File: src/rtl/dlfloat_pkg.sv
// dlfloat_pkg
// Shared definitions for the DLFloat16 sequential divider: field widths,
// exponent bias and limits, canonical NaN / infinity encodings, exception
// flag bit positions and the controller state type.
// No ports (package only).

package dlfloat_pkg;

    localparam int DLF_W   = 16;   // full DLFloat16 word
    localparam int EXP_W   = 6;    // exponent field [14:9]
    localparam int MANT_W  = 9;    // stored mantissa field [8:0]
    localparam int SIG_W   = 10;   // mantissa including hidden 1
    localparam int QUO_W   = 12;   // 10 significant + guard + round
    localparam int FLAG_W  = 5;

    localparam int BIAS    = 31;
    localparam int EXP_MAX = 63;

    localparam logic [DLF_W-1:0] QNAN    = 16'h7FFF;
    localparam logic [DLF_W-1:0] INF_POS = 16'h7E00;

    localparam int FLAG_INVALID   = 4;
    localparam int FLAG_DIVZERO   = 3;
    localparam int FLAG_OVERFLOW  = 2;
    localparam int FLAG_UNDERFLOW = 1;
    localparam int FLAG_INEXACT   = 0;

    typedef enum logic [1:0] {
        ST_IDLE,
        ST_DIV,
        ST_NORM,
        ST_DONE
    } divState_e;

endpackage

File: src/rtl/dlfloat_div_lane.sv
// dlfloat_div_lane
// One DLFloat16 division lane: unpacks the operands, classifies special
// cases, runs a restoring mantissa divider BITS_PER_CYCLE bits per step and
// rounds/packs the result. Sequencing comes from the shared controller.
// Ports:
//   clk, rst            clock and synchronous active-high reset
//   load_i              capture a_i/b_i (accept cycle)
//   step_i              retire BITS_PER_CYCLE quotient bits
//   norm_i              normalise, round and pack the quotient
//   a_i, b_i            dividend / divisor
//   special_o           combinational: current a_i/b_i form a special case
//   result_o, flags_o   registered quotient and exception flags

module dlfloat_div_lane
    import dlfloat_pkg::*;
#(
    parameter int BITS_PER_CYCLE = 1
)
(
    input  logic              clk,
    input  logic              rst,
    input  logic              load_i,
    input  logic              step_i,
    input  logic              norm_i,
    input  logic [DLF_W-1:0]  a_i,
    input  logic [DLF_W-1:0]  b_i,
    output logic              special_o,
    output logic [DLF_W-1:0]  result_o,
    output logic [FLAG_W-1:0] flags_o
);

    logic [EXP_W-1:0]  expA, expB;
    logic [MANT_W-1:0] mantA, mantB;
    logic              signR;
    logic              zeroA, zeroB, infA, infB, nanA, nanB;
    logic signed [7:0] expRaw;

    assign expA  = a_i[MANT_W +: EXP_W];
    assign expB  = b_i[MANT_W +: EXP_W];
    assign mantA = a_i[MANT_W-1:0];
    assign mantB = b_i[MANT_W-1:0];
    assign signR = a_i[DLF_W-1] ^ b_i[DLF_W-1];

    assign zeroA = (expA == '0);
    assign zeroB = (expB == '0);
    assign infA  = (expA == EXP_W'(EXP_MAX)) && (mantA == '0);
    assign infB  = (expB == EXP_W'(EXP_MAX)) && (mantB == '0);
    assign nanA  = (expA == EXP_W'(EXP_MAX)) && (mantA != '0);
    assign nanB  = (expB == EXP_W'(EXP_MAX)) && (mantB != '0);

    assign special_o = nanA | nanB | infA | infB | zeroA | zeroB;

    // Biased quotient exponent before normalisation; needs sign and headroom
    // because ea-eb+31 spans roughly -30..92.
    assign expRaw = $signed({2'b00, expA}) - $signed({2'b00, expB}) + $signed(8'(BIAS));

    logic [DLF_W-1:0]  specRes;
    logic [FLAG_W-1:0] specFlags;

    // Special-case result, priority ordered: NaN first, then the invalid
    // forms, then the infinity / zero producing forms.
    always_comb begin
        specRes   = '0;
        specFlags = '0;
        if (nanA || nanB) begin
            specRes = QNAN;
        end else if ((zeroA && zeroB) || (infA && infB)) begin
            specRes = QNAN;
            specFlags[FLAG_INVALID] = 1'b1;
        end else if (infA) begin
            specRes = INF_POS | {signR, 15'b0};
        end else if (zeroB) begin
            specRes = INF_POS | {signR, 15'b0};
            specFlags[FLAG_DIVZERO] = 1'b1;
        end else if (zeroA || infB) begin
            specRes = {signR, 15'b0};
        end
    end

    logic              spec_q;
    logic              sign_q;
    logic signed [7:0] exp_q;
    logic [SIG_W:0]    rem_q;
    logic [SIG_W-1:0]  divisor_q;
    logic [QUO_W-1:0]  quo_q;
    logic [DLF_W-1:0]  result_q;
    logic [FLAG_W-1:0] flags_q;

    logic [SIG_W:0]    remStep;
    logic [QUO_W-1:0]  quoStep;

    // Restoring division, unrolled BITS_PER_CYCLE times. The partial
    // remainder always stays below the divisor after a step, so doubling it
    // fits in SIG_W+1 bits; the first quotient bit has weight 2^0.
    always_comb begin
        remStep = rem_q;
        quoStep = quo_q;
        for (int i = 0; i < BITS_PER_CYCLE; i++) begin
            if (remStep >= {1'b0, divisor_q}) begin
                remStep = remStep - {1'b0, divisor_q};
                quoStep = {quoStep[QUO_W-2:0], 1'b1};
            end else begin
                quoStep = {quoStep[QUO_W-2:0], 1'b0};
            end
            remStep = {remStep[SIG_W-1:0], 1'b0};
        end
    end

    logic              normalized;
    logic [SIG_W-1:0]  sigKeep;
    logic              guardBit, roundBit, stickyBit, roundUp, inexact;
    logic [SIG_W:0]    sigRounded;
    logic signed [7:0] expFinal;
    logic [DLF_W-1:0]  normRes;
    logic [FLAG_W-1:0] normFlags;

    // A quotient below 1 is shifted up one place; the bit that would have
    // been the round bit is then covered by the sticky remainder test.
    assign normalized = quo_q[QUO_W-1];
    assign sigKeep    = normalized ? quo_q[QUO_W-1:2] : quo_q[QUO_W-2:1];
    assign guardBit   = normalized ? quo_q[1] : quo_q[0];
    assign roundBit   = normalized ? quo_q[0] : 1'b0;
    assign stickyBit  = |rem_q;
    assign inexact    = guardBit | roundBit | stickyBit;
    assign roundUp    = guardBit & (roundBit | stickyBit | sigKeep[0]);
    assign sigRounded = {1'b0, sigKeep} + {{SIG_W{1'b0}}, roundUp};
    assign expFinal   = exp_q + (sigRounded[SIG_W] ? 8'sd1 : 8'sd0)
                              - (normalized ? 8'sd0 : 8'sd1);

    // Pack with overflow to infinity and underflow to zero. A mantissa carry
    // leaves the low MANT_W bits all zero, which is the correct 1.0 fraction.
    always_comb begin
        normFlags = '0;
        normFlags[FLAG_INEXACT] = inexact;
        if (expFinal >= $signed(8'(EXP_MAX))) begin
            normRes = INF_POS | {sign_q, 15'b0};
            normFlags[FLAG_OVERFLOW] = 1'b1;
            normFlags[FLAG_INEXACT]  = 1'b1;
        end else if (expFinal <= 8'sd0) begin
            normRes = {sign_q, 15'b0};
            normFlags[FLAG_UNDERFLOW] = 1'b1;
            normFlags[FLAG_INEXACT]   = 1'b1;
        end else begin
            normRes = {sign_q, expFinal[EXP_W-1:0], sigRounded[MANT_W-1:0]};
        end
    end

    // Lane state: load captures operands and the special result up front,
    // steps advance the divider, and the normalise cycle overwrites the
    // result only for lanes that were not special.
    always_ff @(posedge clk) begin
        if (rst) begin
            spec_q    <= 1'b0;
            sign_q    <= 1'b0;
            exp_q     <= '0;
            rem_q     <= '0;
            divisor_q <= '0;
            quo_q     <= '0;
            result_q  <= '0;
            flags_q   <= '0;
        end else if (load_i) begin
            spec_q    <= special_o;
            sign_q    <= signR;
            exp_q     <= expRaw;
            rem_q     <= {2'b01, mantA};
            divisor_q <= {1'b1, mantB};
            quo_q     <= '0;
            result_q  <= specRes;
            flags_q   <= specFlags;
        end else if (step_i) begin
            rem_q     <= remStep;
            quo_q     <= quoStep;
        end else if (norm_i && !spec_q) begin
            result_q  <= normRes;
            flags_q   <= normFlags;
        end
    end

    assign result_o = result_q;
    assign flags_o  = flags_q;

endmodule

File: src/rtl/dlfloat_div_seq.sv
// dlfloat_div_seq
// Sequential DLFloat16 divider for LANES independent lanes sharing a single
// IDLE -> DIV -> NORM -> DONE controller with valid/ready handshakes.
// Ports:
//   clk, rst            clock and synchronous active-high reset
//   in_valid/in_ready   operand bundle handshake (ready only when idle)
//   a, b                packed dividends / divisors, lane i at [16i+15:16i]
//   out_valid/out_ready result bundle handshake
//   c_div               packed quotients
//   exception_flags     per lane {invalid, div_by_zero, overflow, underflow, inexact}

module dlfloat_div_seq
    import dlfloat_pkg::*;
#(
    parameter int LANES          = 1,
    parameter int BITS_PER_CYCLE = 1
)
(
    input  logic                    clk,
    input  logic                    rst,
    input  logic                    in_valid,
    output logic                    in_ready,
    input  logic [DLF_W*LANES-1:0]  a,
    input  logic [DLF_W*LANES-1:0]  b,
    output logic                    out_valid,
    input  logic                    out_ready,
    output logic [DLF_W*LANES-1:0]  c_div,
    output logic [FLAG_W*LANES-1:0] exception_flags
);

    localparam int DIV_CYCLES = (QUO_W + BITS_PER_CYCLE - 1) / BITS_PER_CYCLE;

    divState_e                 state_q;
    logic [3:0]                divCount_q;
    logic                      inReady_q;
    logic                      outValid_q;
    logic [DLF_W*LANES-1:0]    cDiv_q;
    logic [FLAG_W*LANES-1:0]   flags_q;

    logic                      laneLoad;
    logic                      allSpecial;
    logic [LANES-1:0]          laneSpecial;
    logic [DLF_W*LANES-1:0]    laneResult;
    logic [FLAG_W*LANES-1:0]   laneFlags;

    assign laneLoad   = (state_q == ST_IDLE) && in_valid && inReady_q;
    assign allSpecial = &laneSpecial;

    for (genvar g = 0; g < LANES; g++) begin : gLane
        dlfloat_div_lane #(
            .BITS_PER_CYCLE(BITS_PER_CYCLE)
        ) uLane (
            .clk       (clk),
            .rst       (rst),
            .load_i    (laneLoad),
            .step_i    (state_q == ST_DIV),
            .norm_i    (state_q == ST_NORM),
            .a_i       (a[DLF_W*g +: DLF_W]),
            .b_i       (b[DLF_W*g +: DLF_W]),
            .special_o (laneSpecial[g]),
            .result_o  (laneResult[DLF_W*g +: DLF_W]),
            .flags_o   (laneFlags[FLAG_W*g +: FLAG_W])
        );
    end

    // Shared controller. DONE spends its first cycle copying lane results
    // into the output registers, so out_valid rises one cycle after DONE is
    // entered and then holds until the consumer takes the bundle.
    always_ff @(posedge clk) begin
        if (rst) begin
            state_q    <= ST_IDLE;
            divCount_q <= '0;
            inReady_q  <= 1'b1;
            outValid_q <= 1'b0;
            cDiv_q     <= '0;
            flags_q    <= '0;
        end else begin
            case (state_q)
                ST_IDLE: begin
                    if (in_valid && inReady_q) begin
                        inReady_q  <= 1'b0;
                        divCount_q <= '0;
                        state_q    <= allSpecial ? ST_DONE : ST_DIV;
                    end
                end
                ST_DIV: begin
                    divCount_q <= divCount_q + 4'd1;
                    if (divCount_q == 4'(DIV_CYCLES - 1)) begin
                        state_q <= ST_NORM;
                    end
                end
                ST_NORM: begin
                    state_q <= ST_DONE;
                end
                ST_DONE: begin
                    if (!outValid_q) begin
                        outValid_q <= 1'b1;
                        cDiv_q     <= laneResult;
                        flags_q    <= laneFlags;
                    end else if (out_ready) begin
                        outValid_q <= 1'b0;
                        inReady_q  <= 1'b1;
                        state_q    <= ST_IDLE;
                    end
                end
                default: begin
                    state_q <= ST_IDLE;
                end
            endcase
        end
    end

    assign in_ready        = inReady_q;
    assign out_valid       = outValid_q;
    assign c_div           = cDiv_q;
    assign exception_flags = flags_q;

endmodule

File: config.mk
export PLATFORM = asap7
export DESIGN_NAME = dlfloat_div_seq
export DESIGN_NICKNAME = d
export VERILOG_FILES = /design/src/rtl/dlfloat_pkg.sv /design/src/rtl/dlfloat_div_lane.sv /design/src/rtl/dlfloat_div_seq.sv
export SDC_FILE = /design/constraint.sdc
export NUM_CORES = 1
export LEC_CHECK = 0
export BUFFER_PORTS_ARGS = -buffer_cell BUFx2_ASAP7_75t_R
export CAP_MARGIN = 20
export CORE_MARGIN = 1
export CORE_UTILIZATION = 45
export CORNER = TC
export CTS_CLUSTER_DIAMETER = 8
export DETAILED_ROUTE_END_ITERATION = 8
export SETUP_SLACK_MARGIN = 50.0
export SYNTH_ARGS = -nofsm -noshare
export SYNTH_HDL_FRONTEND = slang
export SYNTH_SLANG_ARGS = --single-unit
File: constraint.sdc
# times in ps, capacitances in fF
create_clock -name clk -period 1330 [get_ports clk]
set_clock_uncertainty 15 [all_clocks]
set_input_delay 266 -clock clk [delete_from_list [all_inputs] [get_ports clk]]
set_output_delay 266 -clock clk [all_outputs]
set_load 10 [all_outputs]
* Word level (Yosys, flattened, before mapping)
Cells that the tools add are included.
** Operators by class
- Add/sub/neg operators :: 7
- Magnitude comparators :: 3
- Eq/ne operators :: 11
- Muxes and demuxes :: 45
- Bitwise logic cells :: 13
- Reduce and logical (&&, ||, !) cells :: 33
** Operators by type and width (count)
- $mux 16 :: 8
- $mux 10 :: 4
- $mux 15 :: 2
- $logic_not 9->1 :: 2
- $reduce_bool 9->1 :: 2
- $mux 1 :: 17
- $mux 5 :: 3
- $mux 2 :: 7
- $eq 6x6->1 const B :: 2
- $logic_not 6->1 :: 2
- $add 10x1->11 :: 1
- $ge 11x10->1 :: 1
- $reduce_or 11->1 :: 1
- $logic_and 1x1->1 :: 10
- $sub 10x10->10 :: 1
- $or 1x1->1 :: 9
- $add 8x6->8 const B :: 1
- $add 8x8->8 :: 1
- $ge 8x7->1 const B :: 1
- $le 8x1->1 const B :: 1
- $pmux 2 s4 :: 1
- $pmux 4 s2 :: 1
- $reduce_and 2->1 :: 4
- $reduce_and 4->1 :: 2
- other kinds (18) :: 28
** Word-level totals
- Flip-flop bits (word level) :: 93
- Bits of input ports :: 36
- Output and inout bits :: 23
- Word-level logic and storage cells :: 128

* Longest topological paths before layout
Gate-level depths: netlist of the first run.
- Depth after elaboration :: 14
- Depth in mapped cells :: 15
- Mapped depth without buffers :: 13

* Hierarchy
A second synthesis of the first run with hierarchy kept.
** Second synthesis, totals
- Cells, all modules :: 701
- Area, all modules :: 87.072 sq um
** By module, submodules not included
- dlfloat_div_lane :: instances 1, cells an instance 555, area an instance 68.439 sq um, seq. area each 18.662 sq um
- dlfloat_div_seq :: instances 1, cells an instance 146, area an instance 18.633 sq um, seq. area each 8.456 sq um

* Worst setup path after synthesis of the first run
Ideal clock, no wire load.
- Kind :: input to register
- Start :: input port a[9]
- End :: register gLane[0].uLane.exp_q[7]
- Library setup time :: 6.8 ps
- Arrival :: 563.0 ps
- Required time :: 1308.2 ps
- Setup slack :: 745.2 ps
- Cell stages on the path :: 11
- Path buffers :: 0
- Cells stage by stage :: INVx1 > NAND2x1 > MAJx2 > FAx1 > INVx1 > MAJx2 > MAJx2 > FAx1 > AO21x1 > AO21x1 > OA211x2
** On the way
- Word-level cells in the longest chain between the ends :: 2
** Ends and longest elaborated chain
- from (decl) :: line dlfloat_div_seq.sv:23 : input logic [DLF_W*LANES-1:0] a,
- $sub 6x6->7 :: line dlfloat_div_lane.sv:55 : assign expRaw = $signed({2'b00, expA}) - $signed({2'b00, expB}) + $signed(8'(BIAS));
- $add 8x6->8 :: line dlfloat_div_lane.sv:55
- to (signal assigned) :: line dlfloat_div_lane.sv:164 : exp_q <= expRaw;
- to (decl) :: line dlfloat_div_lane.sv:82 : logic signed [7:0] exp_q;
Every way passes these cells.
A chain may end at the register's enable or synchronous reset.

* Worst setup path in the final report of the first run
- Start :: register gLane[0].uLane.quo_q[11]
- End :: register gLane[0].uLane.result_q[5]
** On the way
- Word-level cells in the longest chain between the ends :: 14
- Elaborated cells between the ends (all ways) :: 18
- Classes of those cells :: add/sub (3); order compare (2); mux (10); bitwise (3)
** Ends and longest elaborated chain
- from (decl) :: line dlfloat_div_lane.sv:85 : logic [QUO_W-1:0] quo_q;
- from (signal assigned) :: line dlfloat_div_lane.sv:172 : quo_q <= quoStep;
- $mux 1 :: line dlfloat_div_lane.sv:122 : assign roundBit = normalized ? quo_q[0] : 1'b0;
- $or 1x1->1 (2 in a row) :: line dlfloat_div_lane.sv:125 : assign roundUp = guardBit & (roundBit | stickyBit | sigKeep[0]);
- $and 1x1->1 :: line dlfloat_div_lane.sv:125
- $add 10x1->11 :: line dlfloat_div_lane.sv:126 : assign sigRounded = {1'b0, sigKeep} + {{SIG_W{1'b0}}, roundUp};
- $mux 1 :: line dlfloat_div_lane.sv:127 : assign expFinal = exp_q + (sigRounded[SIG_W] ? 8'sd1 : 8'sd0)
- $add 8x8->8 :: line dlfloat_div_lane.sv:127
- $sub 8x8->8 :: line dlfloat_div_lane.sv:128 : - (normalized ? 8'sd0 : 8'sd1);
- $le 8x1->1 :: line dlfloat_div_lane.sv:139 : end else if (expFinal <= 8'sd0) begin
- $mux 15 :: line dlfloat_div_lane.sv:139
- $mux 15 (*) :: line dlfloat_div_lane.sv:135 : if (expFinal >= $signed(8'(EXP_MAX))) begin
- $mux 16 (*) :: line dlfloat_div_lane.sv:173 : end else if (norm_i && !spec_q) begin
- $mux 16 (*) :: line dlfloat_div_lane.sv:170 : end else if (step_i) begin
- $mux 16 (*) :: line dlfloat_div_lane.sv:161 : end else if (load_i) begin
- to (signal assigned) :: line dlfloat_div_lane.sv:168 : result_q <= specRes;
- to (signal assigned) :: line dlfloat_div_lane.sv:174 : result_q <= normRes;
- to (decl) :: line dlfloat_div_lane.sv:86 : logic [DLF_W-1:0] result_q;
Mark *: on every way between the ends. The rest lies on a longest branch, timed or not. The select of a mux whose other input is x is not followed.

==> flow_metrics.env, run 1 <==
export IMPL_grt_use_m4=0.0205
export IMPL_ctsRootBufferMaster="BUFx4"
export IMPL_synth_top_area_frac=0.318
export IMPL_drt_first_pass_iters=4
export IMPL_routed_wl_um=1640
export IMPL_cellLeakagePower_nw=78.9
export IMPL_dieWidth_um=15.8
export IMPL_mostFrequentLayoutCell="INVx1"
export IMPL_worstRegToRegCells=12
export IMPL_peakVddDrop_uv=695
export IMPL_drcViolationCount=0
export IMPL_finalMaxSlewViolations=0
export IMPL_cts_sinks=93
export IMPL_power_per_cell_area_nw_per_um2=3110
export IMPL_viasPerCell=7.33
export IMPL_hold_path_class="reg -> reg"
export IMPL_max_cap_viol_count=0
export IMPL_ys_top_cells_by_area="DFFHQNx1, OA211x2, AO21x1, INVx1, XNOR2x2"
export IMPL_cp_required_ps=1363
export IMPL_hold_violations=0
export IMPL_yosys_area_top_type="DFFHQNx1"
export IMPL_cts_resized=0
export IMPL_grt_ovfl_total=0
export IMPL_ys_warn_count=1
export IMPL_num_io_pins=59
export IMPL_numPortBuffers=58
export IMPL_critPathKind="reg -> reg"
export IMPL_vias=6074
export IMPL_synth_nets=742
export IMPL_area_delta_synth_final_pct=6.34
export IMPL_start_util=0.461
export IMPL_use_m2=0.192
export IMPL_fmax_ghz=1.55
export IMPL_timing_rr_start="gLane[0].uLane.quo_q[11]$_SDFFE_PP0P_"
export IMPL_cts_tree="built"
export IMPL_grt_total_usage=0.0821
export IMPL_final_util=0.490
export IMPL_cp_max_fo=21
export IMPL_grt_pass1_vias=5596
export IMPL_drt_initial_drc_count=166
export IMPL_die_area_um2=249
export IMPL_fin_nets=767
export IMPL_synthCells=700
export IMPL_worstSetupEndpointType="flip-flop"
export IMPL_grt_max_degree=42
export IMPL_tightestPinTransition_ps=248
export IMPL_avgSynthCellArea_um2=0.122
export IMPL_r2r_slack_ps=685
export IMPL_crit_start="gLane[0].uLane.quo_q[11]$_SDFFE_PP0P_"
export IMPL_clk_pin_slew_ps=30
export IMPL_post_cts_setup_buffers=0
export IMPL_hold_buffers=0
export IMPL_post_route_period_util=0.485
export IMPL_grt_pass1_wl_um=2690
export IMPL_max_slew_margin=0.223
export IMPL_status="finished, final reports clean"
export IMPL_cp_start_kind="flip-flop"
export IMPL_setup_violations=0
export IMPL_core_area_um2=185
export IMPL_num_antenna_cells=0
export IMPL_ant_nets=0
export IMPL_final_cell_mix="INVx1, DFFHQNx1, OA211x2"
export IMPL_cts_inserted_buffers=9
export IMPL_place_gp_congestion=0.540
export IMPL_synth_flop_cell="DFFHQNx1"
export IMPL_grt_setup_unrepaired="no"
export IMPL_n_fill_cell=992
export IMPL_clkLatencyLatePin_ps=66
export IMPL_endpoint="gLane[0].uLane.result_o[5]$_SDFFE_PP0P_"
export IMPL_async_flop_share=0
export IMPL_std_cell_rows=50
export IMPL_min_period_ps=645
export IMPL_r2r_end="gLane[0].uLane.result_o[5]$_SDFFE_PP0P_"
export IMPL_cts_htree_levels=3
export IMPL_cts_buffer_depth=2
export IMPL_hpwl_um=1270
export IMPL_worstPathArrival_ps=678
export IMPL_drive_gt1_frac=0.346
export IMPL_busiest_layer="M2"
export IMPL_syn_area_um2=85.3
export IMPL_synth_cell_types=41
export IMPL_ys_seq_elements=93
export IMPL_fin_setup_tns_ps=0
export IMPL_ys_seq_area_frac=0.318
export IMPL_use_m3=0.164
export IMPL_die_height_um=15.8
export IMPL_routedWlPerCell_um=1.98
-- report_power, final --
group          internal (W)  switching, W
clock network     0.0000214     0.0000279
logic             0.0000615     0.0000598
registers         0.0000983     0.0000129
-- through the flow --
stage / area, µm² / power, W / hold slack (ps) / setup WS, ps / std cells
floorplan: 85.3 / 0.000225 / 44.0 / 745 / 700
global placement: 89.0 / 0.000235 / 47.2 / 704 / 814
detailed placement: 89.0 / 0.000236 / 47.4 / 699 / 814
CTS: 90.7 / 0.000282 / 47.2 / 689 / 829
global route: 90.7 / 0.000291 / 49.6 / 655 / 829
finish: 90.7 / 0.000282 / 47.2 / 685 / 829
-- metal layers --
metal | part of all wire | routed length (µm)
M5 | 0.020 | 33
M3 | 0.48 | 796
M2 | 0.41 | 679
M4 | 0.082 | 135
M7 | 0 | 0
M6 | 0 | 0
-- flip-flops by register name (all words and copies together), names as in the netlist --
register,cells
gLane.uLane.exp_q,8
in_ready,1
out_valid,1
gLane.uLane.flags_o,5
gLane.uLane.divisor_q,10
c_div,16
state_q,2
gLane.uLane.sign_q,1
exception_flags,5
gLane.uLane.rem_q,11
gLane.uLane.spec_q,1
gLane.uLane.result_o,16
gLane.uLane.quo_q,12
divCount_q,4
-- final cells by class --
cell class / instances / area, µm² / share of cell area
multi-input cells: 460 / 50.1 / 0.553
flip-flops and latches: 93 / 27.1 / 0.299
inverters: 101 / 4.45 / 0.0490
repair buffers: 60 / 4.40 / 0.0485
well taps: 100 / 2.92 / 0.0321
clock buffers: 13 / 1.52 / 0.0167
clock inverters: 2 / 0.175 / 0.00193
-- synthesized netlist by cell type, types with 2 or more instances --
cell type	instances
XNOR2x2	25
AO211x2	3
AOI21x1	12
AO22x1	10
AO21x1	64
NAND2x1	32
OA33x2	2
BUFx2	41
NOR2x1	24
OA21x2	18
OR3x1	40
NAND3x1	3
AOI211x1	4
OAI22x1	10
OR5x1	2
MAJx2	7
INVx1	100
AND3x1	34
AND2x2	21
AO32x1	2
AO221x1	6
OR4x1	13
OAI21x1	3
BUFx6f	3
AND5x1	2
FAx1	6
OA211x2	66
XOR2x2	8
BUFx3	2
AND4x1	12
AOI221x1	3
OR2x2	21
DFFHQNx1	93
-- cells by family (layout without fill, tap and decap cells) --
logic type / Yosys count / in the layout / synth area share
adders and majority gates: 13 / 13 / 0.0251
AOI/OAI and AO/OA: 208 / 208 / 0.280
DFF: 93 / 93 / 0.318
buffers and inverters: 147 / 176 / 0.0943
xor gates and xnor gates: 33 / 33 / 0.0620
and+or+nand+nor: 206 / 206 / 0.220
-- worst max-delay path, cell delays in order, from the launching register on --
cell,delay [ps]
DFFHQNx1,111
INVx1,89
AO211x2,65
OR3x2,28
INVx3,11
FAx1,47
OR5x1,44
NOR2x1,10
AO21x1,27
XOR2x2,45
OAI21x1,19
OR4x1,78
OAI22x1,29
-- worst min path at each step --
stage	start	endpoint	slack, ps	depth (start not counted)
after floorplan	gLane[0].uLane.result_o[12]$_SDFFE_PP0P_	gLane[0].uLane.result_o[12]$_SDFFE_PP0P_	44	1
after global placement	gLane[0].uLane.result_o[14]$_SDFFE_PP0P_	gLane[0].uLane.result_o[14]$_SDFFE_PP0P_	47	1
after detailed placement	gLane[0].uLane.result_o[9]$_SDFFE_PP0P_	gLane[0].uLane.result_o[9]$_SDFFE_PP0P_	47	1
after CTS	gLane[0].uLane.result_o[9]$_SDFFE_PP0P_	gLane[0].uLane.result_o[9]$_SDFFE_PP0P_	47	1
after global routing	gLane[0].uLane.result_o[9]$_SDFFE_PP0P_	gLane[0].uLane.result_o[9]$_SDFFE_PP0P_	50	1
final	gLane[0].uLane.result_o[9]$_SDFFE_PP0P_	gLane[0].uLane.result_o[9]$_SDFFE_PP0P_	47	1
Note: power is estimated with default switching activity, not from simulation.
==> run 2: changes to the inputs <==
--- a/config.mk
+++ b/config.mk
@@ -5,6 +5,7 @@
 export SDC_FILE = /design/constraint.sdc
 export NUM_CORES = 1
 export LEC_CHECK = 0
+export ABC_AREA = 1
 export BUFFER_PORTS_ARGS = -buffer_cell BUFx2_ASAP7_75t_R
 export CAP_MARGIN = 20
 export CORE_MARGIN = 1
@@ -12,6 +13,7 @@
 export CORNER = TC
 export CTS_CLUSTER_DIAMETER = 8
 export DETAILED_ROUTE_END_ITERATION = 8
+export PLACE_DENSITY = 0.67
 export SETUP_SLACK_MARGIN = 50.0
 export SYNTH_ARGS = -nofsm -noshare
 export SYNTH_HDL_FRONTEND = slang
==> constraint.sdc (replaced) <==
# times in ps, capacitances in fF
create_clock -name clk -period 560 [get_ports clk]
set_clock_uncertainty 15 [all_clocks]
set_input_delay 112 -clock clk [delete_from_list [all_inputs] [get_ports clk]]
set_output_delay 112 -clock clk [all_outputs]
set_load 10 [all_outputs]
==> flow_metrics.env, run 2 <==
export IMPL_place_area_um2=94.2
export IMPL_mostFrequentLayoutCell="INVx1"
export IMPL_p_clk_frac=0.180
export IMPL_std_cell_rows=51
export IMPL_clkLatencyLatePin_ps=67
export IMPL_numPortBuffers=58
export IMPL_synth_most_common_cell="INVx1"
export IMPL_ctsRootBufferMaster="BUFx4"
export IMPL_grt_max_degree=43
export IMPL_power_per_cell_area_nw_per_um2=8180
export IMPL_routedWlPerCell_um=1.83
export IMPL_stdcell_count=909
export IMPL_share_seq_of_total_power=0.329
export IMPL_synth_cell_types=38
export IMPL_ys_seq_elements=93
export IMPL_cp_required_ps=599
export IMPL_ys_top_cells_by_area="DFFHQNx1, NAND2x1, NOR2x1, AO21x1, INVx1"
export IMPL_switching_share=0.413
export IMPL_avgSynthCellArea_um2=0.121
export IMPL_cts_sinks=93
export IMPL_routed_wl_um=1670
export IMPL_synth_top_area_frac=0.304
export IMPL_hold_violations=0
export IMPL_pre_cts_ws_ps=0.788
export IMPL_p_int_w=0.000476
export IMPL_synthTopCellsByCount="INVx1, DFFHQNx1, NAND2x1, NOR2x1, AO21x1"
export IMPL_cp_start_kind="flip-flop"
export IMPL_core_area_um2=193
export IMPL_power_switching_w=0.000335
export IMPL_worstPathArrival_ps=548
export IMPL_place_gp_congestion=0.568
export IMPL_fin_setup_tns_ps=0
export IMPL_drive_gt1_frac=0.326
export IMPL_synthCells=736
export IMPL_area_delta_synth_final_pct=11.0
export IMPL_hpwl_um=1270
export IMPL_die_area_um2=259
export IMPL_drcViolationCount=0
export IMPL_max_slew_margin=0.459
export IMPL_crit_path_max_incr_delay_ps=62
export IMPL_viasPerCell=6.79
export IMPL_setup_violations=0
export IMPL_fmax_ghz=1.96
export IMPL_max_cap_viol_count=0
export IMPL_grt_total_usage=0.0791
export IMPL_ys_warn_count=1
export IMPL_grt_ovfl_total=0
export IMPL_tightestPinTransition_ps=173
export IMPL_num_antenna_cells=0
export IMPL_hold_path_class="in -> reg"
export IMPL_worstSetupEndpointType="flip-flop"
export IMPL_cp_max_fo=8
export IMPL_grt_pass1_vias=5735
export IMPL_drt_first_pass_iters=4
export IMPL_final_cell_mix="INVx1, DFFHQNx1, NAND2x1"
export IMPL_cts_inserted_buffers=9
export IMPL_synth_flop_cell="DFFHQNx1"
export IMPL_fin_ws_ps=50.8
export IMPL_start_util=0.462
export IMPL_min_period_ps=509
export IMPL_dieWidth_um=16.1
export IMPL_cellLeakagePower_nw=89.3
export IMPL_ant_nets=0
export IMPL_cp_cell_sequence="BUFx10, BUFx6f, NAND2x1, OAI21x1, NOR3x2, NAND3x2, NOR2x2, FAx1, INVx1, OAI21x1, OAI21x1, XOR2x2, NAND2x1, AOI21x1, NAND2x1, AOI21x1, NAND2x1, OAI21x1, INVx2, NAND3x1, AOI21x1"
export IMPL_critPathSlowestCell="DFFHQNx1"
export IMPL_synth_nets=778
export IMPL_drt_initial_drc_count=144
export IMPL_ys_seq_area_frac=0.304
export IMPL_vias=6172
export IMPL_critPathKind="reg -> reg"
export IMPL_placed_cells=874
export IMPL_pwr_share_comb=0.491
export IMPL_async_flop_share=0
export IMPL_syn_area_um2=89.2
export IMPL_yosys_area_top_type="DFFHQNx1"
export IMPL_peakVddDrop_uv=2800
export IMPL_num_io_pins=59
export IMPL_hold_buffers=0
export IMPL_post_route_period_util=0.909
export IMPL_die_height_um=16.1
export IMPL_cts_tree="built"
export IMPL_cts_buffer_depth=2
export IMPL_status="finished, final reports clean"
export IMPL_cts_htree_levels=3
export IMPL_fin_nets=844
export IMPL_design_area_um2=99.1
export IMPL_finalMaxSlewViolations=0
export IMPL_clk_pin_slew_ps=30
export IMPL_final_util=0.512
export IMPL_grt_setup_unrepaired="yes"
export IMPL_grt_pass1_wl_um=2700
run 2: final cells by class:
cell class / instances / area (µm²)
clock buffers: 12 / 1.91
clock inverters: 4 / 0.394
fillers: 984 / 94.3
inverters: 109 / 5.00
multi-input cells: 503 / 54.7
flip-flops and latches: 93 / 27.1
well taps: 102 / 2.97
repair buffers: 85 / 6.90
repair inverters: 1 / 0.0583
run 2: power by group through the flow:
stage                     clock network (W)  registers, W  logic [W]
after CTS                          0.000148      0.000267   0.000393
after global routing               0.000153      0.000269   0.000417
after global placement                    0      0.000276   0.000378
after floorplan                           0      0.000272   0.000350
final                              0.000146      0.000266   0.000398
after detailed placement                  0      0.000276   0.000383
run 2: per-layer routing:
layer	wire, µm	vias up	GRT usage	share of wire
M7	0	-	0	0
M6	0	0	0	0
M5	38	0	0.0197	0.023
M4	127	39	0.0188	0.076
M3	751	253	0.146	0.45
M2	747	3349	0.201	0.45
M1	-	2531	-	-
run 2: cells by family (layout without fill, tap and decap cells):
kind of cell	after synthesis	count (layout)	share of synthesized area
buffers and inverters	140	211	0.0890
XOR/XNOR	27	27	0.0485
AO/OA/AOI/OAI	210	210	0.259
adder cells (fa/ha/maj)	6	6	0.0137
AND/OR/NAND/NOR	260	260	0.286
flip-flops	93	93	0.304
run 2: worst paths after layout:
| kind | from | end | slack (ps) | cells after the start |
|---|---|---|---|---|
| setup reg to reg | gLane[0].uLane.quo_q[11]$_SDFFE_PP0P_ | gLane[0].uLane.result_o[4]$_SDFFE_PP0P_ | 51 | 21 |
| setup / recovery | gLane[0].uLane.quo_q[11]$_SDFFE_PP0P_ | gLane[0].uLane.result_o[4]$_SDFFE_PP0P_ | 51 | 21 |
| hold reg to reg | gLane[0].uLane.result_o[15]$_SDFFE_PP0P_ | gLane[0].uLane.result_o[15]$_SDFFE_PP0P_ | 49 | 1 |
| hold / removal | b[3] | gLane[0].uLane.divisor_q[3]$_SDFFE_PP0P_ | 47 | 2 |
run 2: timing repair:
action                                  in CTS  in global routing
setup buffers                               13                  4
resized for setup                           17                  1
pin swaps                                   24                 21
cloned                                       2                  0
endpoints found under the setup margin      16                 15
run 2: stage by stage:
step	total power, W	hold slack (ps)
2_1_floorplan	0.000622	46.2
3_3_place_gp	0.000654	49.1
3_5_place_dp	0.000659	49.5
4_1_cts	0.000807	44.9
5_1_grt	0.000839	42.4
6_report	0.000810	47.4
run 2: worst max-delay path, delay by kind of cell (launching register included):
family	cells	cell delay, ps
AO/OA/AOI/OAI	7	108
buffers and inverters	4	103
XOR/XNOR	1	31
flip-flops	1	62
adder cells (fa/ha/maj)	1	31
AND/OR/NAND/NOR	8	141
==> run 3: changes to the inputs <==
--- a/config.mk
+++ b/config.mk
@@ -14,6 +14,7 @@
 export CTS_CLUSTER_DIAMETER = 8
 export DETAILED_ROUTE_END_ITERATION = 8
 export PLACE_DENSITY = 0.67
+export REMOVE_ABC_BUFFERS = 1
 export SETUP_SLACK_MARGIN = 50.0
 export SYNTH_ARGS = -nofsm -noshare
 export SYNTH_HDL_FRONTEND = slang
==> flow_metrics.env, run 3 (synthesis gave the netlist of run 2 again) <==
export IMPL_status="finished, final reports clean"
export IMPL_cp_start_kind="flip-flop"
export IMPL_die_height_um=16.1
export IMPL_mostFrequentLayoutCell="INVx1"
export IMPL_drive_gt1_frac=0.329
export IMPL_die_area_um2=259
export IMPL_setup_violations=0
export IMPL_grt_ovfl_total=0
export IMPL_cts_sinks=93
export IMPL_wl_m4_um=110
export IMPL_cp_buffers_inverters=4
export IMPL_cts_tree="built"
export IMPL_cp_max_fo=5
export IMPL_drt_first_pass_iters=4
export IMPL_r2r_slack_ps=42
export IMPL_hpwl_um=1270
export IMPL_post_route_period_util=0.925
export IMPL_cts_buffer_depth=2
export IMPL_drcViolationCount=0
export IMPL_fmax_ghz=1.93
export IMPL_stdcell_count=910
export IMPL_cts_htree_levels=3
export IMPL_r2r_end="gLane[0].uLane.result_o[11]$_SDFFE_PP0P_"
export IMPL_hold_violations=0
export IMPL_whs_path_depth=1
export IMPL_whs_endpoint="gLane[0].uLane.result_o[15]$_SDFFE_PP0P_"
export IMPL_placed_cells=875
export IMPL_viasPerCell=6.65
export IMPL_core_area_um2=193
export IMPL_grt_pass1_vias=5820
export IMPL_crit_path_max_incr_delay_ps=67
export IMPL_worstSetupEndpointType="flip-flop"
export IMPL_critPathKind="reg -> reg"
export IMPL_cts_inserted_buffers=9
export IMPL_std_cell_rows=51
export IMPL_routedWlPerCell_um=1.80
export IMPL_grt_setup_unrepaired="yes"
export IMPL_worstPathArrival_ps=556
export IMPL_num_antenna_cells=0
export IMPL_routed_wl_um=1640
export IMPL_finalMaxSlewViolations=0
export IMPL_max_slew_margin=0.440
export IMPL_drt_m2_wl_um=635
export IMPL_grt_total_usage=0.0782
export IMPL_min_period_ps=518
export IMPL_clk_pin_slew_ps=27
export IMPL_final_util=0.512
export IMPL_cp_top_family="simple AND/OR/NAND/NOR gates"
export IMPL_fin_nets=846
export IMPL_power_per_cell_area_nw_per_um2=7970
export IMPL_critPathSlowestCell="DFFHQNx1"
export IMPL_min_from="gLane[0].uLane.result_o[15]$_SDFFE_PP0P_"
export IMPL_peakVddDrop_uv=2830
export IMPL_final_cell_mix="INVx1, DFFHQNx1, NAND2x1"
export IMPL_place_gp_congestion=0.540
export IMPL_n_fill_cell=948
export IMPL_drt_initial_drc_count=91
export IMPL_hold_path_class="reg -> reg"
export IMPL_tightestPinTransition_ps=179
export IMPL_dieWidth_um=16.1
export IMPL_cellLeakagePower_nw=88.6
export IMPL_grt_max_degree=43
export IMPL_max_cap_viol_count=0
export IMPL_ant_nets=0
export IMPL_worstRegToRegCells=23
export IMPL_hold_worst_slack_ps=49.4
export IMPL_clkLatencyLatePin_ps=66
export IMPL_ctsRootBufferMaster="BUFx4"
export IMPL_numPortBuffers=58
export IMPL_finalPower_w=0.000789
export IMPL_cp_common_cell="NAND2x1"
export IMPL_start_util=0.462
export IMPL_cp_cell_sequence="BUFx10, INVx11, NAND2x2, NAND2x1, NAND2x1, NOR2x2, NAND3x2, NOR2x2, FAx1, INVx1, OAI21x1, OAI21x1, XOR2x2, NAND2x1, AOI21x1, NAND2x1, AOI21x1, NAND2x1, OAI21x1, BUFx3, NOR2x2, OAI21x1, AOI21x1"
export IMPL_hold_buffers=0
export IMPL_cp_required_ps=598
export IMPL_fin_setup_tns_ps=0
export IMPL_area_delta_synth_final_pct=10.9
export IMPL_timing_rr_start="gLane[0].uLane.quo_q[11]$_SDFFE_PP0P_"
export IMPL_num_io_pins=59
export IMPL_vias=6048
export IMPL_grt_pass1_wl_um=2660
export IMPL_m3_wirelength_um=851
-- run 3: cell types whose count changed in the layout (fill, tap and decap cells not counted), moves of 2 or more --
cell,previous run,this run
NAND3x1,10,8
INVx1,104,106
INVx5,2,0
INVx2,4,1
BUFx24,2,0
NOR2x2,3,5
BUFx10,1,3
NAND3x2,3,5
NOR2x1,67,65
INVx3,1,4
-- run 3: what timing repair did --
item                       4_1_cts  5_1_grt
cloned                           2        1
setup buffers                   15        2
pin swaps                       18       16
setup endpoints to repair       14       14
resized for setup               13        5
-- run 3: layout make-up --
cell class | instances | area, µm² | share of cell area
Timing Repair inverter | 1 | 0.0875 | 0.000884
Timing Repair Buffer | 87 | 7.26 | 0.0734
Tap cell | 102 | 2.97 | 0.0301
Inverter | 109 | 4.96 | 0.0501
Sequential cell | 93 | 27.1 | 0.274
Clock buffer | 12 | 1.40 | 0.0141
Multi-Input combinational cell | 503 | 54.9 | 0.555
Clock inverter | 3 | 0.219 | 0.00221
-- run 3: how the worst max path moves through the flow --
| stage | startpoint | endpoint | slack (ps) | depth (start not counted) |
|---|---|---|---|---|
| 2_1_floorplan | gLane[0].uLane.quo_q[11]$_SDFFE_PP0P_ | gLane[0].uLane.flags_o[2]$_SDFFE_PP0P_ | -88 | 18 |
| 3_3_place_gp | gLane[0].uLane.quo_q[11]$_SDFFE_PP0P_ | gLane[0].uLane.flags_o[0]$_SDFFE_PP0P_ | 21 | 22 |
| 5_1_grt | gLane[0].uLane.quo_q[11]$_SDFFE_PP0P_ | gLane[0].uLane.result_o[11]$_SDFFE_PP0P_ | 21 | 23 |
| 3_5_place_dp | gLane[0].uLane.quo_q[11]$_SDFFE_PP0P_ | gLane[0].uLane.flags_o[0]$_SDFFE_PP0P_ | 9 | 22 |
| 6_report | gLane[0].uLane.quo_q[11]$_SDFFE_PP0P_ | gLane[0].uLane.result_o[11]$_SDFFE_PP0P_ | 42 | 23 |
| 4_1_cts | gLane[0].uLane.quo_q[11]$_SDFFE_PP0P_ | gLane[0].uLane.result_o[10]$_SDFFE_PP0P_ | 45 | 23 |
-- run 3: per-layer routing --
metal  track usage  vias to the layer above  share of wire
M5          0.0200                        0          0.023
M7               0                        -              0
M2           0.168                     3251           0.39
M4          0.0217                       35          0.067
M3           0.167                      228           0.52
M6               0                        0              0
M1               -                     2534              -
-- run 3: stage by stage --
stage / cell area (µm²) / worst slack (ps)
floorplan: 86.2 / -87.9
global placement: 94.3 / 21.0
detailed placement: 94.3 / 8.91
CTS: 98.2 / 45.1
global route: 99.0 / 21.3
finish: 99.0 / 41.7
-- run 3: power by group --
| part | internal, W | leakage [nW] | total [W] | switching [W] |
|---|---|---|---|---|
| clock network | 0.0000479 | 1.99 | 0.000113 | 0.0000648 |
| registers | 0.000242 | 20.6 | 0.000267 | 0.0000248 |
| logic | 0.000170 | 65.9 | 0.000410 | 0.000240 |
| total | 0.000460 | 88.6 | 0.000789 | 0.000329 |
